## src/rtl/uart_rx.sv

```systemverilog
// UART receiver: 8N1 framing, LSB first, oversampled by an external baud tick.
// The line is resynchronised, the start bit is confirmed at mid-bit, and each
// data and stop bit is sampled at the centre of its bit period. A received
// byte is held in an output register until the consumer accepts it.
module uart_rx #(
  parameter int DataBits       = 8,
  parameter int OverSampleRate = 16
) (
  input  logic                clk_i,
  input  logic                rst_ni,
  input  logic                baudx16_tick_i,
  input  logic                rx_i,
  input  logic                rx_ready_i,
  output logic [DataBits-1:0] rx_data_o,
  output logic                rx_valid_o,
  output logic                rx_busy_o,
  output logic                frame_err_o,
  output logic                overrun_o
);

  localparam int TickW = $clog2(OverSampleRate);
  localparam int BitW  = $clog2(DataBits + 1);

  localparam logic [TickW-1:0] HalfTick = TickW'(OverSampleRate / 2 - 1);
  localparam logic [TickW-1:0] LastTick = TickW'(OverSampleRate - 1);
  localparam logic [BitW-1:0]  LastBit  = BitW'(DataBits - 1);

  typedef enum logic [2:0] {
    IDLE,
    START,
    DATA,
    STOP,
    RECOVER
  } state_e;

  logic                rxMeta_q;
  logic                rxSync_q;
  state_e              state_q, state_d;
  logic [TickW-1:0]    tickCnt_q, tickCnt_d;
  logic [BitW-1:0]     bitCnt_q, bitCnt_d;
  logic [DataBits-1:0] shift_q, shift_d;
  logic [DataBits-1:0] rxData_q, rxData_d;
  logic                rxValid_q, rxValid_d;
  logic                frameErr_q, frameErr_d;
  logic                overrun_q, overrun_d;
  logic                loadByte;
  logic                stopErr;

  // Two-flop synchronizer; resets to the idle-high line level so reset never looks like a start bit.
  always_ff @(posedge clk_i) begin
    if (!rst_ni) begin
      rxMeta_q <= 1'b1;
      rxSync_q <= 1'b1;
    end else begin
      rxMeta_q <= rx_i;
      rxSync_q <= rxMeta_q;
    end
  end

  // Frame state, oversample counter, bit counter and shift register; all advance only on baud ticks.
  always_ff @(posedge clk_i) begin
    if (!rst_ni) begin
      state_q   <= IDLE;
      tickCnt_q <= '0;
      bitCnt_q  <= '0;
      shift_q   <= '0;
    end else begin
      state_q   <= state_d;
      tickCnt_q <= tickCnt_d;
      bitCnt_q  <= bitCnt_d;
      shift_q   <= shift_d;
    end
  end

  // Next-state logic: start detect, mid-bit start confirm, centre sampling of data and stop bits, break recovery.
  always_comb begin
    state_d   = state_q;
    tickCnt_d = tickCnt_q;
    bitCnt_d  = bitCnt_q;
    shift_d   = shift_q;
    loadByte  = 1'b0;
    stopErr   = 1'b0;
    if (baudx16_tick_i) begin
      case (state_q)
        IDLE: begin
          if (!rxSync_q) begin
            state_d   = START;
            tickCnt_d = '0;
          end
        end
        START: begin
          if (tickCnt_q == HalfTick) begin
            tickCnt_d = '0;
            if (!rxSync_q) begin
              state_d  = DATA;
              bitCnt_d = '0;
            end else begin
              state_d = IDLE;
            end
          end else begin
            tickCnt_d = tickCnt_q + TickW'(1);
          end
        end
        DATA: begin
          if (tickCnt_q == LastTick) begin
            shift_d               = shift_q >> 1;
            shift_d[DataBits-1]   = rxSync_q;
            tickCnt_d             = '0;
            bitCnt_d              = bitCnt_q + BitW'(1);
            if (bitCnt_q == LastBit) begin
              state_d = STOP;
            end
          end else begin
            tickCnt_d = tickCnt_q + TickW'(1);
          end
        end
        STOP: begin
          if (tickCnt_q == LastTick) begin
            tickCnt_d = '0;
            if (rxSync_q) begin
              loadByte = 1'b1;
              state_d  = IDLE;
            end else begin
              stopErr = 1'b1;
              state_d = RECOVER;
            end
          end else begin
            tickCnt_d = tickCnt_q + TickW'(1);
          end
        end
        RECOVER: begin
          if (rxSync_q) begin
            state_d = IDLE;
          end
        end
        default: begin
          state_d   = IDLE;
          tickCnt_d = '0;
          bitCnt_d  = '0;
        end
      endcase
    end
  end

  // Output holding register: a new byte always wins; an unconsumed byte being replaced flags an overrun.
  always_comb begin
    rxData_d   = rxData_q;
    rxValid_d  = rxValid_q;
    frameErr_d = stopErr;
    overrun_d  = 1'b0;
    if (loadByte) begin
      rxData_d  = shift_q;
      rxValid_d = 1'b1;
      overrun_d = rxValid_q & ~rx_ready_i;
    end else if (rx_ready_i) begin
      rxValid_d = 1'b0;
    end
  end

  // Registered outputs so valid, data and the error pulses are glitch-free to the consumer.
  always_ff @(posedge clk_i) begin
    if (!rst_ni) begin
      rxData_q   <= '0;
      rxValid_q  <= 1'b0;
      frameErr_q <= 1'b0;
      overrun_q  <= 1'b0;
    end else begin
      rxData_q   <= rxData_d;
      rxValid_q  <= rxValid_d;
      frameErr_q <= frameErr_d;
      overrun_q  <= overrun_d;
    end
  end

  assign rx_data_o   = rxData_q;
  assign rx_valid_o  = rxValid_q;
  assign rx_busy_o   = (state_q != IDLE);
  assign frame_err_o = frameErr_q;
  assign overrun_o   = overrun_q;

endmodule

```

## config.mk

```make
export PLATFORM = ihp-sg13g2
export DESIGN_NAME = uart_rx
export DESIGN_NICKNAME = d
export VERILOG_FILES = /design/src/rtl/uart_rx.sv
export SDC_FILE = /design/constraint.sdc
export NUM_CORES = 1
export LEC_CHECK = 0
export ABC_CLOCK_PERIOD_IN_PS = 2780
export BUFFER_PORTS_ARGS = -buffer_cell sg13g2_buf_2
export CORE_UTILIZATION = 62
export DETAILED_ROUTE_END_ITERATION = 12
export GPL_TIMING_DRIVEN = 0
export PLACE_DENSITY = 0.87
export RECOVER_POWER = 50
export SETUP_SLACK_MARGIN = 0.4
export SLEW_MARGIN = 20
export SYNTH_ARGS = -nofsm -noshare
export SYNTH_HDL_FRONTEND = slang
export SYNTH_SLANG_ARGS = --single-unit
export TNS_END_PERCENT = 10
```

## constraint.sdc

```tcl
create_clock -name clk_i -period 2.78 [get_ports clk_i]
set_input_delay 0.278 -clock clk_i [delete_from_list [all_inputs] [get_ports clk_i]]
set_output_delay 0.278 -clock clk_i [all_outputs]
set_load 0.02 [all_outputs]
```

## ihp-sg13g2_excerpts/config.mk

```make
# From ihp-sg13g2/config.mk (excerpt)
# A value set with ?= is a default, which the design's own settings replace.
export DONT_USE_CELLS += \
sg13g2_lgcp_1 \
sg13g2_sighold \
sg13g2_slgcp_1 \
sg13g2_dfrbp_2
export IO_PLACER_V ?= Metal2
export IO_PLACER_H ?= Metal3
export CORE_MARGIN ?= 17.5
export PLACE_DENSITY ?= 0.65
export MIN_ROUTING_LAYER    ?= Metal2
export MAX_ROUTING_LAYER    ?= Metal5
```

## ihp-sg13g2_excerpts/tech.lef

```lef
# From ihp-sg13g2/lef/sg13g2_tech.lef (excerpt)
LAYER Metal1
  TYPE ROUTING ;
  DIRECTION HORIZONTAL ;
  PITCH 0.42 ;
  WIDTH 0.16 ;
END Metal1
LAYER Metal2
  TYPE ROUTING ;
  DIRECTION VERTICAL ;
  PITCH 0.48 ;
  WIDTH 0.20 ;
END Metal2
LAYER Metal3
  TYPE ROUTING ;
  DIRECTION HORIZONTAL ;
  PITCH 0.42 ;
  WIDTH 0.20 ;
END Metal3
LAYER Metal4
  TYPE ROUTING ;
  DIRECTION VERTICAL ;
  PITCH 0.48 ;
  WIDTH 0.20 ;
END Metal4
LAYER Metal5
  TYPE ROUTING ;
  DIRECTION HORIZONTAL ;
  PITCH 0.42 ;
  WIDTH 0.20 ;
END Metal5
# From ihp-sg13g2/lef/sg13g2_stdcell.lef (excerpt)
SITE CoreSite
  CLASS CORE ;
  SIZE 0.48 BY 3.78 ;
END CoreSite
```

## ihp-sg13g2_excerpts/setRC.tcl

```tcl
# From ihp-sg13g2/setRC.tcl (excerpt)
# Resistance in kohm and capacitance in pF, per um of wire. Final timing uses extracted values instead.
set_layer_rc -layer Metal2 -resistance 2.53519E-03 -capacitance 1.69121E-04
set_layer_rc -layer Metal3 -resistance 1.54329E-03 -capacitance 1.82832E-04
set_layer_rc -layer Metal4 -resistance 6.31424E-04 -capacitance 1.66454E-04
set_layer_rc -layer Metal5 -resistance 6.84051E-04 -capacitance 8.57431E-05
set_wire_rc -signal -resistance 2.07259E-03 -capacitance 1.73072E-04
set_wire_rc -clock -resistance 2.48603E-03 -capacitance 1.44812E-04
```

## ihp-sg13g2_excerpts/cells.lib

```liberty
/* Excerpt of the cell library that the flow read, with its values unchanged. Cells: for some kinds
   of gate, the type with the most instances after synthesis of the first run. It also covers part
   of the worst setup path after synthesis of the first run. Some of that path's arcs have their
   delay table, with only the index points near the path's slews and loads. Other cells, attributes
   and tables are omitted. */
/* ihp-sg13g2/lib/sg13g2_stdcell_typ_1p20V_25C.lib */
library (sg13g2_stdcell_typ_1p20V_25C) {
  delay_model : table_lookup;
  capacitive_load_unit (1,pf);
  leakage_power_unit : "1pW";
  time_unit : "1ns";
  voltage_unit : "1V";
  input_threshold_pct_fall : 50;
  input_threshold_pct_rise : 50;
  nom_temperature : 25;
  nom_voltage : 1.2;
  output_threshold_pct_fall : 50;
  output_threshold_pct_rise : 50;
  slew_lower_threshold_pct_fall : 20;
  slew_lower_threshold_pct_rise : 20;
  slew_upper_threshold_pct_fall : 80;
  slew_upper_threshold_pct_rise : 80;
  operating_conditions (sg13g2_stdcell_typ_1p20V_25C) {
    process : 1;
    temperature : 25;
    voltage : 1.2;
  }
  lu_table_template (TIMING_DELAY_7x7ds1) {
    variable_1 : input_net_transition;
    variable_2 : total_output_net_capacitance;
  }
  cell (sg13g2_a21oi_1) {
    area : 9.072;
    cell_leakage_power : 114.477;
    pin (Y) {
      direction : "output";
      function : "!((A1*A2)+B1)";
      max_capacitance : 0.3;
    }
    pin (A1) {
      direction : "input";
      capacitance : 0.00301392;
      rise_capacitance : 0.00298592;
      fall_capacitance : 0.00304192;
    }
    pin (A2) {
      direction : "input";
      capacitance : 0.00304949;
      rise_capacitance : 0.00309582;
      fall_capacitance : 0.00300316;
    }
    pin (B1) {
      direction : "input";
      capacitance : 0.00287829;
      rise_capacitance : 0.0029488;
      fall_capacitance : 0.00280779;
    }
  }
  cell (sg13g2_a21oi_2) {
    area : 14.5152;
    pin (Y) {
      direction : "output";
      function : "!((A1*A2)+B1)";
      max_capacitance : 0.6;
      timing () {
        related_pin : "A1";
        timing_sense : negative_unate;
        timing_type : combinational;
        cell_rise (TIMING_DELAY_7x7ds1) {
          index_1 ("0.0186, 0.0966");
          index_2 ("0.001, 0.0468");
          values ( \
            "0.0426892, 0.17852", \
            "0.0672979, 0.210893" \
          );
        }
      }
    }
    pin (A1) {
      direction : "input";
      capacitance : 0.00581304;
      rise_capacitance : 0.00575811;
      fall_capacitance : 0.00586796;
    }
    pin (A2) {
      direction : "input";
      capacitance : 0.00608028;
      rise_capacitance : 0.00617136;
      fall_capacitance : 0.0059892;
    }
    pin (B1) {
      direction : "input";
      capacitance : 0.00564011;
      rise_capacitance : 0.00578165;
      fall_capacitance : 0.00549856;
    }
  }
  cell (sg13g2_buf_4) {
    area : 14.5152;
    pin (X) {
      direction : "output";
      function : "A";
      max_capacitance : 1.2;
      timing () {
        related_pin : "A";
        timing_sense : positive_unate;
        timing_type : combinational;
        cell_rise (TIMING_DELAY_7x7ds1) {
          index_1 ("0.0186, 0.0966");
          index_2 ("0.001, 0.0936");
          values ( \
            "0.0708627, 0.146472", \
            "0.112562, 0.189354" \
          );
        }
      }
    }
    pin (A) {
      direction : "input";
      capacitance : 0.00370215;
      rise_capacitance : 0.0038592;
      fall_capacitance : 0.00354511;
    }
  }
  cell (sg13g2_buf_8) {
    area : 23.5872;
    pin (X) {
      direction : "output";
      function : "A";
      max_capacitance : 2.4;
      timing () {
        related_pin : "A";
        timing_sense : positive_unate;
        timing_type : combinational;
        cell_rise (TIMING_DELAY_7x7ds1) {
          index_1 ("0.174, 0.3294, 0.6408");
          index_2 ("0.001, 0.1872, 0.312");
          values ( \
            "0.118276, 0.194256, 0.23788", \
            "0.153844, 0.234287, 0.277558", \
            "0.202884, 0.292883, 0.335451" \
          );
        }
      }
    }
    pin (A) {
      direction : "input";
      capacitance : 0.00856578;
      rise_capacitance : 0.00870885;
      fall_capacitance : 0.00842272;
    }
  }
  cell (sg13g2_dfrbpq_1) {
    area : 48.9888;
    cell_leakage_power : 510.516;
    pin (Q) {
      direction : "output";
      function : "IQ";
      max_capacitance : 0.3;
    }
    pin (CLK) {
      direction : "input";
      capacitance : 0.00276968;
      rise_capacitance : 0.00296935;
      fall_capacitance : 0.00253673;
    }
    pin (D) {
      direction : "input";
      capacitance : 0.00141962;
      rise_capacitance : 0.00140953;
      fall_capacitance : 0.00142972;
    }
    pin (RESET_B) {
      direction : "input";
      capacitance : 0.00508666;
      rise_capacitance : 0.00509659;
      fall_capacitance : 0.00507838;
    }
    ff (IQ,IQN) {
      clear : "RESET_B'";
      clocked_on : "CLK";
      next_state : "D";
    }
  }
  cell (sg13g2_nand2_2) {
    area : 10.8864;
    pin (Y) {
      direction : "output";
      function : "!(A*B)";
      max_capacitance : 0.6;
      timing () {
        related_pin : "B";
        timing_sense : negative_unate;
        timing_type : combinational;
        cell_fall (TIMING_DELAY_7x7ds1) {
          index_1 ("0.0186, 0.0966, 0.174");
          index_2 ("0.001, 0.0468, 0.078");
          values ( \
            "0.0335398, 0.133185, 0.199677", \
            "0.0573555, 0.170153, 0.237361", \
            "0.0707263, 0.201703, 0.271956" \
          );
        }
      }
    }
    pin (A) {
      direction : "input";
      capacitance : 0.00559162;
      rise_capacitance : 0.00568422;
      fall_capacitance : 0.00549903;
    }
    pin (B) {
      direction : "input";
      capacitance : 0.00571313;
      rise_capacitance : 0.00595231;
      fall_capacitance : 0.00547395;
    }
  }
  cell (sg13g2_nand2b_1) {
    area : 9.072;
    cell_leakage_power : 128.618;
    pin (Y) {
      direction : "output";
      function : "!(!A_N*B)";
      max_capacitance : 0.3;
    }
    pin (A_N) {
      direction : "input";
      capacitance : 0.00224218;
      rise_capacitance : 0.0022721;
      fall_capacitance : 0.00221226;
    }
    pin (B) {
      direction : "input";
      capacitance : 0.00302537;
      rise_capacitance : 0.00314371;
      fall_capacitance : 0.00290704;
    }
  }
  cell (sg13g2_nor2_1) {
    area : 7.2576;
    cell_leakage_power : 82.9235;
    pin (Y) {
      direction : "output";
      function : "!(A+B)";
      max_capacitance : 0.3;
    }
    pin (A) {
      direction : "input";
      capacitance : 0.00304068;
      rise_capacitance : 0.00301218;
      fall_capacitance : 0.00306918;
    }
    pin (B) {
      direction : "input";
      capacitance : 0.00291906;
      rise_capacitance : 0.00299277;
      fall_capacitance : 0.00284534;
    }
  }
  cell (sg13g2_nor3_2) {
    area : 16.3296;
    pin (Y) {
      direction : "output";
      function : "!(A+B+C)";
      max_capacitance : 0.6;
      timing () {
        related_pin : "B";
        timing_sense : negative_unate;
        timing_type : combinational;
        cell_rise (TIMING_DELAY_7x7ds1) {
          index_1 ("0.174, 0.3294, 0.6408");
          index_2 ("0.001, 0.0468");
          values ( \
            "0.103805, 0.324675", \
            "0.121817, 0.374676", \
            "0.144463, 0.459076" \
          );
        }
      }
    }
    pin (A) {
      direction : "input";
      capacitance : 0.00575969;
      rise_capacitance : 0.00569391;
      fall_capacitance : 0.00582547;
    }
    pin (B) {
      direction : "input";
      capacitance : 0.0057518;
      rise_capacitance : 0.00575015;
      fall_capacitance : 0.00575344;
    }
    pin (C) {
      direction : "input";
      capacitance : 0.00557185;
      rise_capacitance : 0.00574315;
      fall_capacitance : 0.00540054;
    }
  }
  cell (sg13g2_o21ai_1) {
    area : 9.072;
    cell_leakage_power : 126.64;
    pin (Y) {
      direction : "output";
      function : "!((A1+A2)*B1)";
      max_capacitance : 0.3;
    }
    pin (A1) {
      direction : "input";
      capacitance : 0.00337155;
      rise_capacitance : 0.00346418;
      fall_capacitance : 0.00327892;
    }
    pin (A2) {
      direction : "input";
      capacitance : 0.0033406;
      rise_capacitance : 0.00352754;
      fall_capacitance : 0.00315366;
    }
    pin (B1) {
      direction : "input";
      capacitance : 0.00320963;
      rise_capacitance : 0.00329962;
      fall_capacitance : 0.00311964;
    }
  }
}
```

# The excerpt's cells in the synthesized netlist of the first run
# synth_cell_usage
lib_cell	n	area_um2
dfrbpq_1	32	1567.6
nand2b_1	23	208.7
a21oi_1	18	163.3
o21ai_1	14	127.0
nor2_1	11	79.8
a21oi_2	8	116.1
nand2_2	8	87.1
nor3_2	2	32.7
buf_4	2	29.0
buf_8	1	23.6
types not in the excerpt (19)	65	587.8
all cells	184	3022.7

# Slew, load and delay along the worst setup path after synthesis of the first run
# OpenSTA, ideal clock, no wires.
# synth_launch
path_kind	input port to flip-flop
port_arrival_ns	0.2780
# synth_arcs
lib_cell	pins	edge_in_out	input_transition_ns	load_pF	cell_delay_ns	t_out_ns
buf_4	A to X	rise to rise	0.0000	0.0273	0.0823	0.3603
nand3b_1	B to Y	rise to fall	0.0435	0.0200	0.1822	0.5425
nor3_2	B to Y	fall to rise	0.1885	0.0269	0.2320	0.7746
buf_8	A to X	rise to rise	0.2137	0.0536	0.1492	0.9237
nand2_2	B to Y	rise to fall	0.0477	0.0059	0.0535	0.9772
a21oi_2	A1 to Y	fall to rise	0.0373	0.0014	0.0498	1.0270
# synth_capture
t_arrival_ns	1.0270
t_required_ns	2.6526
setup_slack_ns	1.6256

==> impl_metrics.yaml, run 1 <==
synthesis:
  synth_seq_cells: 32
  synth.avg_cell_area_um2: 16.43
  ys.flop_type: "dfrbpq_1"
  synth_common_cells: "dfrbpq_1 (32), nand2b_1 (23), a21oi_1 (18), nand2_1 (15), o21ai_1 (14)"
  yosys.area.top_type: "dfrbpq_1"
  yosysSeqAreaShare_pct: 51.86
  yosys_warnings: 1
  synth_top_area_share_pct: 51.86
  synth_area_leaders: "dfrbpq_1 (52%), nand2b_1 (6.9%), a21oi_1 (5.4%)"
  synth_cells: 184
  syn_area_mm2: 0.003023
  ys_types: 29
  synth_most_common_cell: "dfrbpq_1"
global_routing:
  grt_pass1_wl_mm: 8.395
  antenna_found_initial: 0
  grt_pass1_vias: 1423
  grt_overflow: 0
  grt_usage_pct: 7.148
  grt_start_max_net_pins: 9
routing:
  drtIter0Drc: 135
  via_per_inst: 5.727
  drt_drc_violations_left: 0
  final_antenna_net_count: 0
  wire_per_inst_um: 20.43
  drt-pass1-iter-count: 4
  via_count: 1426
  finalWirelength_mm: 5.086
timing:
  maxSlewViolCount: 0
  drv_fanout: 0
  fin_crit_ps: 1813
  max_slew_margin_pct: 86.57
  worst_slew_pin_slew_ps: 336.7
  skew_ps: 8.296
  fin_hold_ws_ps: 211.8
  tns_ps: 0
  rsz0062_at_grt: "no"
  timing.final.crit_share_pct: 65.22
  clock.fmax_ghz: 0.5516
  hold_viol_final: 0
  finalSetupViolCount: 0
setup_path:
  r2r_slack_ps: 970
  worstSetupPathType: "reg -> reg"
  crit_arrival_ps: 1920
  worstSetupEndpointType: "flop"
  rr_worst_depth: 9
  critPathMaxFanout: 8
  critical_path.startpoint_type: "flop"
  required_ps: 2890
cts:
  cts-hold-fix-buffers: 0
  cts_buffer_depth: 2
  clockRootBuffer: "buf_2"
  cts.sinks: 32
  cts_inserted_buffers: 9
  cts_tree: "done"
  path_clk_slew_ps: 50
  ctsResizeCount: 0
  postCtsSetupBuffers: 0
  clock_latency_ps: 230
  htreeDepth: 3
floorplan:
  start_util_pct: 64.27
  die_area_mm2: 0.01099
  die_y_um: 104.8
  rows: 18
  core-area_mm2: 0.004703
  io_pins: 17
  num_tap_cells: 0
  die_w_um: 104.8
status:
  status: "completed"
pwr:
  peakVddDrop_v: 0.002791
  total_leakage_power_nw: 87.36
  p_per_area_mw_per_mm2: 228.9
flow_run:
  drv_cap: 0
placement:
  place_congestion: 0.4702
  hpwlAfterDp_mm: 4.007
  dp.cells: 240
  place.port_buffers: 14
final_layout:
  antenna_cells: 0
  layout-drive-gt1-share_pct: 13.25
  fin_cells: 249
  nets: 256
  syn_to_final_growth_pct: 16.03
hold_path:
  hold_path_class: "in -> reg"
  min_path_cells: 2
critical path, cell delays in order (launching register included):
cell and delay (ps):
dfrbpq_1 170, dlygate4sd2_1 210, buf_1 140, nand3b_1 290, nor3_2 170, buf_1 210, buf_8 120, buf_1 210
nand2_2 100, a21oi_2 60
final cells by class:
class,count,area [um^2]
Buffer,10,107.1
Clock buffer,9,81.65
Fill cell,225,1196
Inverter,8,43.55
Multi-Input combinational cell,133,1288
Sequential cell,32,1568
Tie cell,32,232.2
Timing Repair Buffer,25,186.9
flip-flops by register name, summed over array words and instances, names as in the netlist:
| name | count |
|---|---|
| overrun_o | 1 |
| rx_data_o | 8 |
| rxSync_q | 1 |
| bitCnt_q | 4 |
| tickCnt_q | 4 |
| frame_err_o | 1 |
| rx_valid_o | 1 |
| rxMeta_q | 1 |
| shift_q | 8 |
| state_q | 3 |
per-layer routing:
metal,track usage [%],vias up,wire length (um)
Metal1,-,749,-
Metal2,19.07,606,2572
Metal3,10.05,71,2087
Metal4,0.7627,0,426
Metal5,0,-,0
path summary, 6_finish.rpt:
path	from	end
setup / recovery	state_q[2]$_SDFFE_PN0P_	rx_data_o[7]$_SDFFE_PN0P_
hold / removal	rx_i	rxMeta_q$_SDFF_PN1_
setup reg to reg	state_q[2]$_SDFFE_PN0P_	rx_data_o[7]$_SDFFE_PN0P_
hold reg to reg	rxMeta_q$_SDFF_PN1_	rxSync_q$_SDFF_PN1_
power breakdown:
group | internal [mW] | switching, mW | total [mW]
sequential | 0.619 | 0.000865 | 0.620
clock | 0.0632 | 0.0960 | 0.159
combinational | 0.00656 | 0.0170 | 0.0236
kinds of logic after synthesis:
family / after synthesis / share of synthesized area, %
compound gates: 48 / 16.74
xor+xnor: 1 / 0.4802
buf+inv: 18 / 5.042
flops: 32 / 51.86
other cells: 1 / 0.2401
simple gates: 84 / 25.63
cell usage in the layout, fill, tap and decap left out, types with 2 or more instances in the layout:
cell type / netlist / final
nand3_1: 6 / 6
nor3_1: 1 / 2
nand2b_1: 23 / 23
and3_1: 2 / 2
dfrbpq_1: 32 / 32
buf_2: 3 / 14
nor2b_1: 5 / 5
a21oi_2: 8 / 8
a22oi_1: 2 / 2
nor2_1: 11 / 11
buf_1: 4 / 27
a21o_1: 5 / 5
o21ai_1: 14 / 14
nand2_2: 8 / 8
nand4_1: 5 / 5
tiehi: 1 / 32
nand3b_1: 2 / 2
nand2_1: 15 / 15
a21oi_1: 18 / 18
inv_1: 8 / 8
per-stage QoR:
step | util [%] | power [mW] | instance area, um^2 | worst slack [ps]
2_1_floorplan | - | 0.6450 | 3248 | 1626
3_3_place_gp | 71.76 | 0.6492 | 3375 | 1436
3_5_place_dp | 73.46 | 0.6518 | 3455 | 1015
4_1_cts | 75.19 | 0.8068 | 3536 | 1107
5_1_grt | 74.58 | 0.8301 | 3507 | 840.1
6_report | 74.58 | 0.8029 | 3507 | 967.0
(Power assumes the default switching activity.)
==> run 2, diff against run 1 <==
--- a/config.mk
+++ b/config.mk
@@ -5,12 +5,12 @@
 export SDC_FILE = /design/constraint.sdc
 export NUM_CORES = 1
 export LEC_CHECK = 0
-export ABC_CLOCK_PERIOD_IN_PS = 2780
+export ABC_CLOCK_PERIOD_IN_PS = 1820
 export BUFFER_PORTS_ARGS = -buffer_cell sg13g2_buf_2
-export CORE_UTILIZATION = 62
+export CORE_UTILIZATION = 58
 export DETAILED_ROUTE_END_ITERATION = 12
 export GPL_TIMING_DRIVEN = 0
-export PLACE_DENSITY = 0.87
+export PLACE_DENSITY = 0.82
 export RECOVER_POWER = 50
 export SETUP_SLACK_MARGIN = 0.4
 export SLEW_MARGIN = 20
==> constraint.sdc (replaced) <==
create_clock -name clk_i -period 1.82 [get_ports clk_i]
set_input_delay 0.182 -clock clk_i [delete_from_list [all_inputs] [get_ports clk_i]]
set_output_delay 0.182 -clock clk_i [all_outputs]
set_load 0.02 [all_outputs]
==> run 2 against run 1 <==
  * Fmax rose by 17%
  * Cell count rose by 2.0%
  * Largest power group unchanged
  * Combinational power rose by 53%
  * Register-to-register slack got worse by 700 ps
  * Die area rose by 4.6%
  * Largest cell class unchanged
==> impl_metrics.yaml, run 2 (same netlist as run 1, synthesis figures left out) <==
status:
  status: "completed"
final_layout:
  fin_cells: 254
  fin_util_pct: 74.12
  antenna_cells: 0
  mostFrequentLayoutCells: "dfrbpq_1 (32), tiehi (32), buf_1 (28), nand2b_1 (23), a21oi_1 (18)"
  syn_to_final_growth_pct: 19.33
  layout-drive-gt1-share_pct: 14.96
  stdcell_area_mm2: 0.003607
  nets: 261
  nFillCells: 214
routing:
  finalWirelength_mm: 5.125
  final_antenna_net_count: 0
  via_count: 1461
  wl_metal2_mm: 2.565
  drt_drc_violations_left: 0
  top_layer: "Metal4"
  drt-pass1-iter-count: 4
  wl_metal4_um: 332
  wl_metal3_mm: 2.228
  via_per_inst: 5.752
  wire_per_inst_um: 20.18
  drtIter0Drc: 79
timing:
  finalSetupViolCount: 0
  max_slew_margin_pct: 90.02
  maxSlewViolCount: 0
  setup_ws_ps: 266.0
  tns_ps: 0
  fin_crit_ps: 1554
  worst_slew_pin_slew_ps: 250.3
  hold_viol_final: 0
  timing.final.crit_share_pct: 85.38
  drv_fanout: 0
  clock.fmax_ghz: 0.6435
  skew_ps: 4.259
  rsz0062_at_grt: "yes"
cts:
  cts.sinks: 32
  cts_buffer_depth: 2
  cts_tree: "done"
  cts-hold-fix-buffers: 0
  cts_inserted_buffers: 9
  path_clk_slew_ps: 30
  htreeDepth: 3
  clock_latency_ps: 220
  clockRootBuffer: "buf_4"
setup_path:
  required_ps: 1910
  worstSetupEndpointType: "flop"
  cp_common_cell: "buf_2"
  path_delay_family: "buffers and inverters"
  crit_chain: "dlygate4sd2_1 > buf_1 > nand3b_1 > buf_2 > nor3_2 > buf_2 > buf_8 > buf_2 > nand2_2 > a21oi_2"
  crit_arrival_ps: 1640
  worstSetupPathType: "reg -> reg"
  worst_path_largest_cell_delay_ps: 210
  critical_path.startpoint_type: "flop"
  critPathSlowestCell: "dlygate4sd2_1"
  r2r-start: "state_q[2]$_SDFFE_PN0P_"
  path_buf_inv: 6
  critPathMaxFanout: 8
  crit_start: "state_q[2]$_SDFFE_PN0P_"
floorplan:
  start_util_pct: 62.12
  core-area_mm2: 0.004866
  io_pins: 17
  die_area_mm2: 0.01149
  die_y_um: 107.2
  rows: 18
  num_tap_cells: 0
  die_w_um: 107.2
placement:
  place.port_buffers: 14
  place_congestion: 0.4934
  hpwlAfterDp_mm: 3.884
  dp.cells: 240
  place_ws_ps: 187.7
  post_dp_cell_area_mm2: 0.003455
global_routing:
  grt_overflow: 0
  grt_pass1_wl_mm: 8.236
  grt_start_max_net_pins: 9
  grt_usage_pct: 6.828
  antenna_found_initial: 0
  grt_pass1_vias: 1405
hold_path:
  hold_path_class: "in -> reg"
  worstHoldStart: "rx_i"
pwr:
  total_leakage_power_nw: 95.65
  p_per_area_mw_per_mm2: 365.0
  peakVddDrop_v: 0.004042
flow_run:
  drv_cap: 0
[run 2: cell count changes in the layout (fill, tap and decap cells not counted)]
| cell | previous run | this run |
|---|---|---|
| buf_1 | 27 | 28 |
| buf_2 | 14 | 9 |
| buf_4 | 1 | 10 |
| nor3_1 | 2 | 1 |
| nor3_2 | 1 | 2 |
[run 2: layer usage]
layer / GRT usage [%] / up-vias
Metal3: 10.79 / 74
Metal2: 16.95 / 632
Metal4: 0.3407 / 0
Metal5: 0 / -
Metal1: - / 755
[run 2: area by class of cell]
type                    count  area, um^2  share of cell area (%)
plain buffers              10       105.2                   2.917
clock buffers               9       130.6                   3.622
inverters                   8       43.55                   1.207
multi-input cells         133        1295                   35.92
flip-flops and latches     32        1568                   43.46
tie cells                  32       232.2                   6.439
repair buffers             30       232.2                   6.439
[run 2: repair_timing]
item	in CTS	in global routing
gates resized for setup	1	2
endpoints found under the setup margin	9	18
pin swaps	1	1
setup buffers	2	3
gates cloned	0	0
[run 2: worst paths after layout]
check | end | slack, ps | cells after the start
worst max-delay path | rx_data_o[4]$_SDFFE_PN0P_ | 270 | 10
worst min register to register | rxSync_q$_SDFF_PN1_ | 270 | 1
worst min-delay path | rxMeta_q$_SDFF_PN1_ | 130 | 2
worst max register to register | rx_data_o[4]$_SDFFE_PN0P_ | 270 | 10
[run 2: stage by stage]
step,hold slack [ps],power [mW]
floorplan,252.6,0.9852
finish,134.0,1.317
detailed placement,263.9,0.9956
global route,123.8,1.360
CTS,124.2,1.326
global placement,258.0,0.9917
[run 2: where the power goes]
part	internal [mW]	total (mW)	switching (mW)
sequential	0.950	0.951	0.00145
clock	0.180	0.329	0.149
combinational	0.00987	0.0362	0.0263
[run 2: worst register-to-register path: cells and delay by family (launching register included)]
kind,cells,stage delay (ps)
DFF,1,160
AOI/OAI and AO/OA,1,60
buffers and inverters,6,860
and+or+nand+nor,3,360
==> run 3, diff against run 2 <==
--- a/config.mk
+++ b/config.mk
@@ -5,12 +5,13 @@
 export SDC_FILE = /design/constraint.sdc
 export NUM_CORES = 1
 export LEC_CHECK = 0
+export ABC_AREA = 1
 export ABC_CLOCK_PERIOD_IN_PS = 1820
 export BUFFER_PORTS_ARGS = -buffer_cell sg13g2_buf_2
-export CORE_UTILIZATION = 58
+export CORE_UTILIZATION = 45
 export DETAILED_ROUTE_END_ITERATION = 12
 export GPL_TIMING_DRIVEN = 0
-export PLACE_DENSITY = 0.82
+export PLACE_DENSITY = 0.66
 export RECOVER_POWER = 50
 export SETUP_SLACK_MARGIN = 0.4
 export SLEW_MARGIN = 20
==> run 3 against run 2 <==
  * Wire length fell by 13%
  * Setup slack improved by 160 ps
  * Cell count rose by 0.79%
  * Design area fell by 4.6%
  * Core utilization fell by 17 points
  * Hold slack got worse by 11 ps
  * Clock power rose by 3%
  * Synthesized cell count rose by 3.8%
  * Critical path type unchanged
  * Largest cell class unchanged
  * Highest routed layer is now Metal5
==> impl_metrics.yaml, run 3 <==
setup_path:
  path_buf_inv: 3
  path_delay_family: "simple AND/OR/NAND/NOR gates"
  crit_chain: "nand2_1 > nor2_1 > nand2_1 > nor2_2 > nand2_2 > buf_1 > inv_4 > buf_1 > o21ai_1 > a21oi_1"
  critPathMaxFanout: 8
  crit_arrival_ps: 1480
  critPathSlowestCell: "dfrbpq_1"
  critical_path.startpoint_type: "flop"
  worst_path_largest_cell_delay_ps: 200
  worstSetupEndpointType: "flop"
  worstSetupPathType: "reg -> reg"
  required_ps: 1910
cts:
  cts_tree: "done"
  cts_inserted_buffers: 9
  clockRootBuffer: "buf_4"
  htreeDepth: 3
  clock_latency_ps: 220
  cts_buffer_depth: 2
  cts.sinks: 32
  path_clk_slew_ps: 40
routing:
  drt-pass1-iter-count: 4
  wl_metal3_mm: 2.028
  finalWirelength_mm: 4.454
  via_per_inst: 5.148
  wire_per_inst_um: 17.40
  drt_drc_violations_left: 0
  drtIter0Drc: 56
  wl_metal4_um: 124
  final_antenna_net_count: 0
  via_count: 1318
  wl_metal2_mm: 2.298
timing:
  maxSlewViolCount: 0
  timing.final.crit_share_pct: 76.42
  finalSetupViolCount: 0
  hold_viol_final: 0
  clock.fmax_ghz: 0.7189
  max_slew_margin_pct: 91.48
  fin_crit_ps: 1391
  tns_ps: 0
  rsz0062_at_grt: "no"
  skew_ps: 5.179
  worst_slew_pin_slew_ps: 213.7
  drv_fanout: 0
final_layout:
  multi_input_area_mm2: 0.001063
  nFillCells: 358
  register_area_mm2: 0.001568
  syn_to_final_growth_pct: 17.76
  antenna_cells: 0
  mostFrequentLayoutCells: "dfrbpq_1 (32), tiehi (32), inv_1 (29), a21oi_1 (26), o21ai_1 (23)"
  nets: 263
  stdcell_area_mm2: 0.003440
  layout-drive-gt1-share_pct: 10.94
floorplan:
  start_util_pct: 48.20
  core-area_mm2: 0.006060
  die_y_um: 115.6
  die_area_mm2: 0.01336
  die_w_um: 115.6
  num_tap_cells: 0
  io_pins: 17
  rows: 20
pwr:
  switching_share_pct: 19.23
  power_frac_seq_pct: 65.8
  comb_power_share_pct: 11.8
  pwr-share-clk_pct: 22.4
  total_leakage_power_nw: 172.2
  p_switching_mw: 0.2910
  p_int_mw: 1.222
  p_per_area_mw_per_mm2: 439.8
  peakVddDrop_v: 0.003922
synthesis:
  synth_top_area_share_pct: 53.66
  yosys_warnings: 1
  synth_cells: 191
  yosysSeqAreaShare_pct: 53.66
  yosys.area.top_type: "dfrbpq_1"
  ys_types: 22
  synth.avg_cell_area_um2: 15.29
  synth_most_common_cell: "dfrbpq_1"
  synth_common_cells: "dfrbpq_1 (32), inv_1 (29), a21oi_1 (26), o21ai_1 (23), nand2_1 (18)"
  synth_seq_cells: 32
  syn_area_mm2: 0.002921
  synth_area_leaders: "dfrbpq_1 (54%), a21oi_1 (8.1%), o21ai_1 (7.1%)"
  ys.flop_type: "dfrbpq_1"
hold_path:
  hold_path_class: "in -> reg"
global_routing:
  grt_start_max_net_pins: 9
  antenna_found_initial: 0
  grt_overflow: 0
  grt_pass1_wl_mm: 7.380
  grt_usage_pct: 4.944
  grt_pass1_vias: 1337
placement:
  post_dp_cell_area_mm2: 0.003326
  hpwlAfterDp_mm: 3.305
  place_congestion: 0.4667
  place.port_buffers: 15
flow_run:
  drv_cap: 0
status:
  status: "completed"
==> run 3: layout make-up <==
cell class / instances / share of cell area (%)
inverter: 32 / 5.432
tie: 32 / 6.751
clock buffer: 9 / 3.797
sequential: 32 / 45.57
buffer: 5 / 1.951
multi-input combinational: 121 / 30.91
timing repair buffer: 25 / 5.591
==> run 3: power groups by stage <==
| stage | registers (mW) | clock network, mW | logic [mW] |
|---|---|---|---|
| after floorplan | 1.00 | 0 | 0.141 |
| after global placement | 1.01 | 0 | 0.176 |
| after detailed placement | 1.01 | 0 | 0.178 |
| after CTS | 0.997 | 0.355 | 0.181 |
| after global routing | 0.997 | 0.382 | 0.201 |
| final | 0.996 | 0.338 | 0.179 |
==> run 3: cells by family (layout without fill, tap and decap cells) <==
| group | count (synthesis) | in the layout | share of synthesized area, % |
|---|---|---|---|
| other | 1 | 32 | 0.2484 |
| buffers and inverters | 37 | 71 | 8.944 |
| DFF | 32 | 32 | 53.66 |
| AOI/OAI and AO/OA | 49 | 49 | 15.22 |
| and+or+nand+nor | 72 | 72 | 21.93 |
==> run 3: final timing paths <==
| kind | from | endpoint | slack [ps] | cells past startpoint |
|---|---|---|---|---|
| worst min register to register | rxMeta_q$_SDFF_PN1_ | rxSync_q$_SDFF_PN1_ | 270 | 1 |
| worst min-delay path | rx_i | rxMeta_q$_SDFF_PN1_ | 120 | 2 |
| worst max register to register | tickCnt_q[0]$_SDFFE_PN0P_ | shift_q[2]$_SDFFE_PN0P_ | 430 | 10 |
| worst max-delay path | tickCnt_q[0]$_SDFFE_PN0P_ | shift_q[2]$_SDFFE_PN0P_ | 430 | 10 |
==> run 3: what timing repair did <==
| action | 4_1_cts | 5_1_grt |
|---|---|---|
| hold buffers | 0 | 0 |
| setup buffers | 0 | 4 |
| resized for setup | 0 | 3 |
| endpoints found under the setup margin | 0 | 10 |
==> run 3: routing by layer <==
metal / vias up / global-route usage, % / share of wire, %
Metal1: 742 / - / -
Metal2: 541 / 12.15 / 52
Metal3: 33 / 8.122 / 46
Metal4: 2 / 0 / 2.8
Metal5: - / 0 / 0.045
==> run 3: stage by stage <==
step	util (%)	hold WS (ps)	power [mW]	setup slack (ps)	std cells
floorplan	-	252.6	1.145	892.3	222
global placement	54.16	255.9	1.185	740.7	237
detailed placement	54.88	257.0	1.186	425.4	243
CTS	57.04	109.8	1.533	406.6	252
global route	56.77	100.1	1.580	255.8	256
finish	56.77	123.0	1.513	429.1	256
